`config.mk`:
```
export PLATFORM = ihp-sg13g2
export DESIGN_NAME = cic_comp_fir
export DESIGN_NICKNAME = d
export VERILOG_FILES = /design/src/rtl/cic_comp_fir.sv
export SDC_FILE = /design/constraint.sdc
export NUM_CORES = 1
export LEC_CHECK = 0
export ABC_AREA = 1
export BUFFER_PORTS_ARGS = -buffer_cell sg13g2_buf_1
export CORE_AREA = 25 25 88 91
export CTS_BUF_LIST = sg13g2_buf_2 sg13g2_buf_4 sg13g2_buf_8
export CTS_CLUSTER_DIAMETER = 150
export DETAILED_ROUTE_END_ITERATION = 8
export DIE_AREA = 0 0 113 116
export GPL_ROUTABILITY_DRIVEN = 0
export PLACE_DENSITY = 0.67
export SYNTH_ARGS = -nofsm -noshare
export SYNTH_HDL_FRONTEND = slang
export SYNTH_SLANG_ARGS = --single-unit
```
`constraint.sdc`:
```
create_clock -name clk -period 0.8 [get_ports clk]
set_input_delay 0.04 -clock clk [delete_from_list [all_inputs] [get_ports clk]]
set_output_delay 0.04 -clock clk [all_outputs]
set_load 0.02 [all_outputs]
```
`src/rtl/cic_comp_fir.sv`:
```
// Serial-MAC compensation FIR for the CIC decimator output: one shared multiplier,
// optional decimate-by-2, drops (and flags) samples that arrive while busy.
module cic_comp_fir #(
   parameter int INP_DW    = 32,
   parameter int OUT_DW    = 32,
   parameter int COEF_DW   = 18,
   parameter int NUM_TAPS  = 16,
   parameter int DECIM     = 2,
   parameter int OUT_SHIFT = COEF_DW - 1,
   parameter logic [COEF_DW*NUM_TAPS-1:0] COEFS = '0
) (
   input  logic              clk,
   input  logic              reset,
   input  logic [INP_DW-1:0] s_axis_in_tdata,
   input  logic              s_axis_in_tvalid,
   output logic              s_axis_in_tready,
   output logic [OUT_DW-1:0] m_axis_out_tdata,
   output logic              m_axis_out_tvalid,
   output logic              overrun
);

   localparam int ACC_DW  = INP_DW + COEF_DW + $clog2(NUM_TAPS);
   localparam int PROD_DW = INP_DW + COEF_DW;
   localparam int PW      = $clog2(NUM_TAPS);
   localparam int RW      = (ACC_DW + 1 > OUT_DW + 1) ? ACC_DW + 1 : OUT_DW + 1;

   localparam logic [PW-1:0]        LAST_IDX   = PW'(NUM_TAPS - 1);
   localparam logic [0:0]           LAST_PHASE = 1'(DECIM - 1);
   localparam logic signed [RW-1:0] RND  = (RW'(1) << OUT_SHIFT) >> 1;
   localparam logic signed [RW-1:0] OMAX = {{(RW-OUT_DW+1){1'b0}}, {(OUT_DW-1){1'b1}}};
   localparam logic signed [RW-1:0] OMIN = {{(RW-OUT_DW+1){1'b1}}, {(OUT_DW-1){1'b0}}};

   typedef enum logic [1:0] {IDLE, MAC, ROUND} state_t;

   state_t                     state;
   logic signed [INP_DW-1:0]   dline [NUM_TAPS];
   logic [PW-1:0]              wr_ptr;
   logic [PW-1:0]              rd_ptr;
   logic [PW-1:0]              tap;
   logic [0:0]                 phase;
   logic signed [ACC_DW-1:0]   acc;
   logic signed [COEF_DW-1:0]  coef;
   logic signed [PROD_DW-1:0]  prod;
   logic signed [RW-1:0]       rnd;
   logic signed [RW-1:0]       shifted;
   logic signed [OUT_DW-1:0]   sat;
   logic                       accept;

   assign accept = s_axis_in_tvalid && s_axis_in_tready;

   always_comb begin
      coef    = COEFS[COEF_DW*int'(tap) +: COEF_DW];
      prod    = dline[rd_ptr] * coef;
      rnd     = RW'(acc) + RND;
      shifted = rnd >>> OUT_SHIFT;
      if (shifted > OMAX)
         sat = OMAX[OUT_DW-1:0];
      else if (shifted < OMIN)
         sat = OMIN[OUT_DW-1:0];
      else
         sat = shifted[OUT_DW-1:0];
   end

   always_ff @(posedge clk) begin
      if (reset) begin
         state             <= IDLE;
         s_axis_in_tready  <= 1'b1;
         m_axis_out_tvalid <= 1'b0;
         m_axis_out_tdata  <= '0;
         overrun           <= 1'b0;
         phase             <= '0;
         wr_ptr            <= '0;
         rd_ptr            <= '0;
         tap               <= '0;
         acc               <= '0;
         for (int unsigned i = 0; i < NUM_TAPS; i++)
            dline[i] <= '0;
      end else begin
         m_axis_out_tvalid <= 1'b0;
         if (s_axis_in_tvalid && !s_axis_in_tready)
            overrun <= 1'b1;
         case (state)
            IDLE: begin
               if (accept) begin
                  dline[wr_ptr] <= s_axis_in_tdata;
                  wr_ptr        <= (wr_ptr == LAST_IDX) ? '0 : wr_ptr + 1'b1;
                  phase         <= (phase == LAST_PHASE) ? '0 : phase + 1'b1;
                  if (phase == LAST_PHASE) begin
                     // the MAC walks backwards in time from the sample just written
                     state            <= MAC;
                     s_axis_in_tready <= 1'b0;
                     rd_ptr           <= wr_ptr;
                     tap              <= '0;
                     acc              <= '0;
                  end
               end
            end
            MAC: begin
               acc    <= acc + ACC_DW'(prod);
               rd_ptr <= (rd_ptr == '0) ? LAST_IDX : rd_ptr - 1'b1;
               tap    <= tap + 1'b1;
               if (tap == LAST_IDX)
                  state <= ROUND;
            end
            ROUND: begin
               m_axis_out_tdata  <= sat;
               m_axis_out_tvalid <= 1'b1;
               s_axis_in_tready  <= 1'b1;
               state             <= IDLE;
            end
            default: state <= IDLE;
         endcase
      end
   end

endmodule
```
==> results.json, run 1 <==
{
  "status": "complete, no violations",
  "yosysTopAreaCellShare": 0.4433,
  "h-tree-depth": 1,
  "finalClockSkew_ps": 4.073,
  "wl_metal3_um": 1043,
  "hold_buffers": 0,
  "design_area_um2": 1239,
  "synth_largest_area_cell": "dfrbpq_1",
  "fp.dieH_um": 116,
  "clkTransAtPathRegs_ps": 60,
  "ys_top_cells_by_area": "dfrbpq_1 (44%), buf_1 (21%), a21oi_1 (4.9%)",
  "drt_first_pass_iters": 4,
  "hold_path.class": "in2reg",
  "vias": 395,
  "hold_viol": 0,
  "post-route-util": 0.3091,
  "core_um2": 4010,
  "grt_max_degree": 8,
  "drv_fanout": 0,
  "r2r-start": "state[1]",
  "ys_warn_count": 1,
  "area_growth_pct": 12.15,
  "wl_metal2_um": 1118,
  "crit_fanout": 6,
  "grt_pass1_vias": 433,
  "initial_core_util": 0.2756,
  "vdd_drop_max_mv": 5.996,
  "regArea_um2": 495.3,
  "grt_pass1_wl_um": 3024,
  "diodes": 0,
  "final_layout_size_suffix_gt1_frac": 0.09709,
  "overflow": 0,
  "grtUsageTotal": 0.02294,
  "finalWirelength_um": 2185,
  "p_per_area_nw_per_um2": 841.7,
  "p_leak_nw": 173.0,
  "synth.ff_latch_count": 10,
  "crit_start": "state[1]",
  "final_max_slew_viol_count": 0,
  "placementRows": 17,
  "insertion_delay_ps": 160,
  "cts_made_buffers": 3,
  "dp_hpwl_um": 1947,
  "num-fill-cells": 286,
  "setup_violations": 0,
  "syn-mean-instance-area_um2": 12.85,
  "min_period_ps": 717.2,
  "remaining_drc_errors": 0,
  "wl_metal4_um": 23,
  "ys_types": 18,
  "cp.arrival_ps": 760,
  "cts_root_buf": "buf_2",
  "netlist_area_um2": 1105,
  "die-area_um2": 13110,
  "clock_sinks": 10,
  "max_slew_margin": 0.9346,
  "worstPathRequired_ps": 840,
  "ios": 70,
  "cts_buffer_depth": 2,
  "cts_tree": "built",
  "maxCapViolCount": 0,
  "crit_path_start_kind": "flop",
  "synth_flop_cell": "dfrbpq_1",
  "dieWidth_um": 113,
  "wl_per_cell_um": 21.21,
  "synth_cells": 86,
  "rsz0062_at_grt": "false",
  "tap_cells": 0,
  "worst_pin_slew_ps": 163.9,
  "crit_type": "reg2reg",
  "setup_tns_ps": 0,
  "drtIter0Drc": 28,
  "antenna_found_initial": 0,
  "io_buffers": 5,
  "cp-end-kind": "flop",
  "min_period_over_period": 0.8965,
  "synth_common_cells": "buf_1 (32), dfrbpq_1 (10), nand2_1 (7)",
  "fmax_ghz": 1.394,
  "yosysMostFrequentCell": "buf_1",
  "dpl_cell_area_um2": 1207,
  "yosysSeqAreaShare": 0.4433,
  "final_antenna_net_count": 0,
  "multi_input_area_um2": 324.8,
  "nets": 140,
  "worstHoldStart": "s_axis_in_tvalid",
  "viasPerCell": 3.835
}
state kept, by name, summed over array words and instances, names as in the netlist:
name / cells
m_axis_out_tvalid: 1
state: 2
overrun: 1
tap: 4
phase: 1
s_axis_in_tready: 1
critical path, cell delays in order (launching register included):
cell      delay, ps
dfrbpq_1        210
inv_4            40
nand2_2         100
inv_4            50
o21ai_1          50
nand2b_1        100
a21oi_2          60
layer usage:
| metal | up-vias | GRT usage | share of wire |
|---|---|---|---|
| Metal4 | 0 | 0 | 0.011 |
| Metal5 | - | 0 | 0 |
| Metal2 | 148 | 0.05169 | 0.51 |
| Metal3 | 6 | 0.04087 | 0.48 |
| Metal1 | 241 | - | - |
through the flow:
stage / total power [mW] / std cells / hold slack, ps / setup slack (ps)
2_1_floorplan: 0.8776 / 126 / 89.90 / 110.6
3_3_place_gp: 0.8691 / 100 / 243.4 / 99.42
3_5_place_dp: 0.8719 / 100 / 247.7 / 65.92
4_1_cts: 1.042 / 103 / 76.70 / 45.47
5_1_grt: 1.097 / 103 / 75.90 / 20.26
6_report: 1.043 / 103 / 80.24 / 82.84
layout make-up:
class | instances | share of cell area
flip-flops and latches | 10 | 0.3997
multi-input cells | 36 | 0.2621
tie cells | 42 | 0.2460
repair buffers | 6 | 0.03514
inverters | 6 | 0.03514
clock buffers | 3 | 0.02196
repair_timing:
item,4_1_cts,5_1_grt
hold endpoints to repair,0,0
resized for setup,0,3
setup buffers,0,0
setup endpoints to repair,0,2
placed cells by master, fill, tap and decap left out, drive strengths merged:
| master | count |
|---|---|
| a21oi | 7 |
| buf | 9 |
| dfrbpq | 10 |
| inv | 6 |
| nand2 | 8 |
| nand2b | 4 |
| nand3 | 5 |
| nand3b | 1 |
| nand4 | 1 |
| nor2 | 4 |
| nor3 | 2 |
| o21ai | 3 |
| tiehi | 10 |
| tielo | 32 |
| xnor2 | 1 |
logic make-up after synthesis:
group / Yosys count / share of synthesized area
AND/OR/NAND/NOR: 25 / 0.1938
other: 2 / 0.01314
AO/OA/AOI/OAI: 10 / 0.08703
flip-flops: 10 / 0.4433
XOR/XNOR: 1 / 0.01314
buffers and inverters: 38 / 0.2496
power by group:
group          switching [mW]  internal (mW)
combinational           0.120         0.0315
clock                  0.0961         0.0745
sequential             0.0147          0.707
path summary, 6_finish.rpt:
kind / endpoint / slack (ps) / cells after the start
worst max-delay path: tap[1] / 80 / 6
worst min-delay path: overrun / 80 / 3
worst max register to register: tap[1] / 80 / 6
worst min register to register: overrun / 300 / 2
Note: power is estimated with default switching activity, not from simulation.
==> run 2, diff against run 1 <==
--- a/config.mk
+++ b/config.mk
@@ -7,13 +7,15 @@
 export LEC_CHECK = 0
 export ABC_AREA = 1
 export BUFFER_PORTS_ARGS = -buffer_cell sg13g2_buf_1
-export CORE_AREA = 25 25 88 91
+export CELL_PAD_IN_SITES_DETAIL_PLACEMENT = 0
+export CELL_PAD_IN_SITES_GLOBAL_PLACEMENT = 1
+export CORE_MARGIN = 25
+export CORE_UTILIZATION = 27
 export CTS_BUF_LIST = sg13g2_buf_2 sg13g2_buf_4 sg13g2_buf_8
 export CTS_CLUSTER_DIAMETER = 150
 export DETAILED_ROUTE_END_ITERATION = 8
-export DIE_AREA = 0 0 113 116
 export GPL_ROUTABILITY_DRIVEN = 0
-export PLACE_DENSITY = 0.67
+export PLACE_DENSITY = 0.88
 export SYNTH_ARGS = -nofsm -noshare
 export SYNTH_HDL_FRONTEND = slang
 export SYNTH_SLANG_ARGS = --single-unit
==> constraint.sdc (replaced) <==
create_clock -name clk -period 0.9 [get_ports clk]
set_input_delay 0.045 -clock clk [delete_from_list [all_inputs] [get_ports clk]]
set_output_delay 0.045 -clock clk [all_outputs]
set_load 0.02 [all_outputs]
==> results.json, run 2 (synthesized netlist as in run 1, its figures left out) <==
{
  "layout_setup_ws_ps": 159.7,
  "p_sw_mw": 0.2005,
  "dpl_worst_slack_ps": 177.6,
  "cts_tree": "built",
  "crit_path_start_kind": "flop",
  "grt_max_degree": 8,
  "finalClockSkew_ps": 0.1756,
  "dp.cells": 100,
  "final_antenna_net_count": 0,
  "post-route-util": 0.3220,
  "grt_pass1_vias": 446,
  "setup_tns_ps": 0,
  "grtUsageTotal": 0.02385,
  "vias": 404,
  "cts_made_buffers": 3,
  "cp.arrival_ps": 770,
  "antenna_found_initial": 0,
  "viasPerCell": 3.922,
  "post_cts_resized": 0,
  "diodes": 0,
  "final_layout_size_suffix_gt1_frac": 0.06796,
  "layout_common_cells": "tielo (32), dfrbpq_1 (10), tiehi (10), nand2_1 (7)",
  "biggestRegsByFlops": "tap: 4 flops, state: 2 flops",
  "finalWirelength_um": 2171,
  "clock_sinks": 10,
  "vdd_drop_max_mv": 2.478,
  "grt_pass1_wl_um": 3060,
  "ios": 70,
  "min_period_over_period": 0.8225,
  "wl_per_cell_um": 21.08,
  "cts_root_buf": "buf_2",
  "worst_pin_slew_ps": 159.8,
  "max_stage_delay_ps": 210,
  "hold_path.class": "in2reg",
  "setup_violations": 0,
  "regArea_um2": 489.9,
  "area_growth_pct": 11.66,
  "p_leak_nw": 161.7,
  "min_period_ps": 740.3,
  "path_buf_inv": 2,
  "crit_fanout": 6,
  "io_buffers": 5,
  "path_cells": "inv_4 -> nand2_2 -> inv_4 -> o21ai_1 -> nand2b_1 -> a21oi_2",
  "cp-end-kind": "flop",
  "h-tree-depth": 1,
  "swShare": 0.2179,
  "drv_fanout": 0,
  "placementRows": 16,
  "initial_core_util": 0.2884,
  "worstPathRequired_ps": 930,
  "maxCapViolCount": 0,
  "hold_viol": 0,
  "power_frac_clock": 0.159,
  "drtIter0Drc": 41,
  "fmax_ghz": 1.351,
  "die-area_um2": 12990,
  "max_slew_margin": 0.9363,
  "clkTransAtPathRegs_ps": 50,
  "largest_reg_flops": 4,
  "core_um2": 3832,
  "largest-register": "tap",
  "hold_buffers": 0,
  "final_max_slew_viol_count": 0,
  "crit_type": "reg2reg",
  "p_per_area_nw_per_um2": 746.1,
  "final_cells": 103,
  "cp_top_family": "simple AND/OR/NAND/NOR gates",
  "num-fill-cells": 272,
  "dp_hpwl_um": 1916,
  "p_seq_frac": 0.694,
  "cp_slowest_cell": "dfrbpq_1",
  "drt_first_pass_iters": 3,
  "cpMostUsedCell": "inv_4",
  "status": "complete, no violations",
  "final_common_cell": "tielo",
  "comb_power_share": 0.147,
  "cts_setup_buffers": 0,
  "rsz0062_at_grt": "false",
  "cts_buffer_depth": 2,
  "tap_cells": 0,
  "remaining_drc_errors": 0,
  "dieWidth_um": 114.0,
  "overflow": 0,
  "internal_power_mw": 0.7198,
  "multi_input_area_um2": 324.8,
  "insertion_delay_ps": 150,
  "fp.dieH_um": 114.0,
  "nets": 140,
  "fin_hold_ws_ps": 71.51
}
-- run 2: power groups by stage --
stage | Clock [mW] | Sequential (mW) | Combinational [mW]
after CTS | 0.155 | 0.638 | 0.128
after global routing | 0.178 | 0.639 | 0.154
final | 0.146 | 0.639 | 0.135
after floorplan | 0 | 0.649 | 0.131
after global placement | 0 | 0.647 | 0.126
after detailed placement | 0 | 0.648 | 0.127
-- run 2: worst paths after layout --
check | startpoint | endpoint | slack, ps | cells past startpoint
setup / recovery | state[1] | tap[1] | 160 | 6
hold / removal | reset | tap[1] | 70 | 2
hold reg to reg | overrun | overrun | 290 | 2
setup reg to reg | state[1] | tap[1] | 160 | 6
-- run 2: metrics by stage --
stage                     power [mW]  instance area [um2]
after floorplan               0.7801                 1395
after global placement        0.7727                 1207
after detailed placement      0.7751                 1207
after CTS                     0.9215                 1234
after global routing          0.9707                 1234
final                         0.9205                 1234
-- run 2: final cells by class --
| cell class | count | share of cell area |
|---|---|---|
| repair buffers | 6 | 0.03529 |
| multi-input cells | 36 | 0.2632 |
| flip-flops and latches | 10 | 0.3971 |
| clock buffers | 3 | 0.02206 |
| inverters | 6 | 0.03529 |
| tie cells | 42 | 0.2471 |
-- run 2: per-layer routing --
metal / vias up / track usage / wire length (um)
Metal3: 0 / 0.04518 / 1077
Metal4: 0 / 0 / 0
Metal5: - / 0 / 0
Metal1: 242 / - / -
Metal2: 162 / 0.05043 / 1094
-- run 2: worst register-to-register path, stage by stage, from the launching register on --
cell	delay (ps)
dfrbpq_1	210
inv_4	40
nand2_2	110
inv_4	60
o21ai_1	50
nand2b_1	100
a21oi_2	60
==> run 3, diff against run 2 <==
--- a/config.mk
+++ b/config.mk
@@ -10,12 +10,12 @@
 export CELL_PAD_IN_SITES_DETAIL_PLACEMENT = 0
 export CELL_PAD_IN_SITES_GLOBAL_PLACEMENT = 1
 export CORE_MARGIN = 25
-export CORE_UTILIZATION = 27
+export CORE_UTILIZATION = 25
 export CTS_BUF_LIST = sg13g2_buf_2 sg13g2_buf_4 sg13g2_buf_8
 export CTS_CLUSTER_DIAMETER = 150
 export DETAILED_ROUTE_END_ITERATION = 8
 export GPL_ROUTABILITY_DRIVEN = 0
-export PLACE_DENSITY = 0.88
+export PLACE_DENSITY = 0.82
 export SYNTH_ARGS = -nofsm -noshare
 export SYNTH_HDL_FRONTEND = slang
 export SYNTH_SLANG_ARGS = --single-unit
==> constraint.sdc (replaced) <==
create_clock -name clk -period 0.8 [get_ports clk]
set_input_delay 0.04 -clock clk [delete_from_list [all_inputs] [get_ports clk]]
set_output_delay 0.04 -clock clk [all_outputs]
set_load 0.02 [all_outputs]
==> results.json, run 3 (synthesized netlist as in run 1, its figures left out) <==
{
  "status": "complete, no violations",
  "vdd_drop_max_mv": 3.888,
  "worstPathRequired_ps": 840,
  "whs_path_depth": 3,
  "nets": 142,
  "area_growth_pct": 13.30,
  "cts_root_buf": "buf_2",
  "min_period_ps": 732.1,
  "clock_sinks": 10,
  "p_per_area_nw_per_um2": 839.3,
  "num-fill-cells": 305,
  "dp.cells": 100,
  "grt_pass1_wl_um": 3240,
  "layout_setup_ws_ps": 67.87,
  "biggestRegsByFlops": "tap: 4 flops, state: 2 flops",
  "min_period_over_period": 0.9152,
  "drv_fanout": 0,
  "multi_input_area_um2": 324.8,
  "ios": 70,
  "fp.dieH_um": 116.5,
  "max_slew_margin": 0.9377,
  "overflow": 0,
  "initial_core_util": 0.2615,
  "drtIter0Drc": 50,
  "hold_path.class": "in2reg",
  "largest-register": "tap",
  "crit_path_start_kind": "flop",
  "finalClockSkew_ps": 5.223,
  "fmax_ghz": 1.366,
  "io_buffers": 5,
  "final_common_cell": "tielo",
  "maxCapViolCount": 0,
  "remaining_drc_errors": 0,
  "crit_type": "reg2reg",
  "h-tree-depth": 1,
  "cpMostUsedCell": "inv_4",
  "crit_fanout": 6,
  "tap_cells": 0,
  "viasPerCell": 4.095,
  "core_um2": 4226,
  "placementRows": 17,
  "wl_per_cell_um": 21.04,
  "dpl_worst_slack_ps": 71.15,
  "die-area_um2": 13570,
  "drt_first_pass_iters": 2,
  "grtUsageTotal": 0.02275,
  "cts_tree": "built",
  "final_layout_size_suffix_gt1_frac": 0.08571,
  "hold_buffers": 0,
  "setup_tns_ps": 0,
  "largest_reg_flops": 4,
  "rrSetupSlack_ps": 70,
  "cts_made_buffers": 3,
  "insertion_delay_ps": 160,
  "regArea_um2": 493.5,
  "antenna_found_initial": 0,
  "cp-end-kind": "flop",
  "final_antenna_net_count": 0,
  "wl_metal3_um": 1079,
  "p_leak_nw": 183.8,
  "worst_pin_slew_ps": 156.2,
  "dp_hpwl_um": 1970,
  "max_stage_delay_ps": 220,
  "wl_metal4_um": 16,
  "path_cells": "inv_4 -> nand2_2 -> inv_4 -> o21ai_1 -> nand2b_1 -> a21oi_2",
  "cts_buffer_depth": 2,
  "wl_metal2_um": 1113,
  "finalWirelength_um": 2209,
  "hold_viol": 0,
  "cp_slowest_cell": "dfrbpq_1",
  "final_cells": 105,
  "layout_common_cells": "tielo (32), tiehi (10), buf_1 (8), dfrbpq_1 (8), nand2_1 (7)",
  "grt_max_degree": 8,
  "diodes": 0,
  "cp.arrival_ps": 780,
  "clkTransAtPathRegs_ps": 60,
  "grt_pass1_vias": 477,
  "post-route-util": 0.2963,
  "dieWidth_um": 116.5,
  "vias": 430,
  "final_max_slew_viol_count": 0,
  "setup_violations": 0,
  "ff2ff_path_depth": 6
}
run 3: cell type report:
class,count,share of cell area
clock buffers,3,0.02174
inverters,6,0.03478
multi-input cells,36,0.2594
flip-flops and latches,10,0.3942
tie cells,42,0.2435
repair buffers,8,0.04638
run 3: timing repair:
item | CTS | global route
setup endpoints to repair | 0 | 4
setup buffers | 0 | 2
resized for setup | 0 | 2
run 3: layer usage:
layer	up-vias	GRT usage	part of all wire
Metal5	-	0	0
Metal4	0	0	0.0072
Metal3	6	0.03885	0.49
Metal2	178	0.05375	0.50
Metal1	246	-	-
run 3: path summary, 6_finish.rpt:
kind                    start  endpoint
max reg2reg          state[1]    tap[1]
min          s_axis_in_tvalid   overrun
min reg2reg           overrun   overrun
max                  state[1]    tap[1]
run 3: power by group:
part | switching [mW] | internal, mW
Sequential | 0.0154 | 0.706
Combinational | 0.123 | 0.0337
Clock | 0.0985 | 0.0745
run 3: critical path, delay by kind of cell, from the launching register on:
family	cells	cell delay [ps]
flip-flops	1	220
AND/OR/NAND/NOR	2	200
AO/OA/AOI/OAI	2	110
buffers and inverters	2	100
run 3: through the flow:
step | instance area (um2) | hold WS, ps | total power, mW
6_report | 1252 | 80.13 | 1.051
5_1_grt | 1252 | 84.73 | 1.097
4_1_cts | 1234 | 74.62 | 1.039
3_5_place_dp | 1207 | 244.7 | 0.8725
3_3_place_gp | 1207 | 239.9 | 0.8698
2_1_floorplan | 1395 | 89.90 | 0.8776
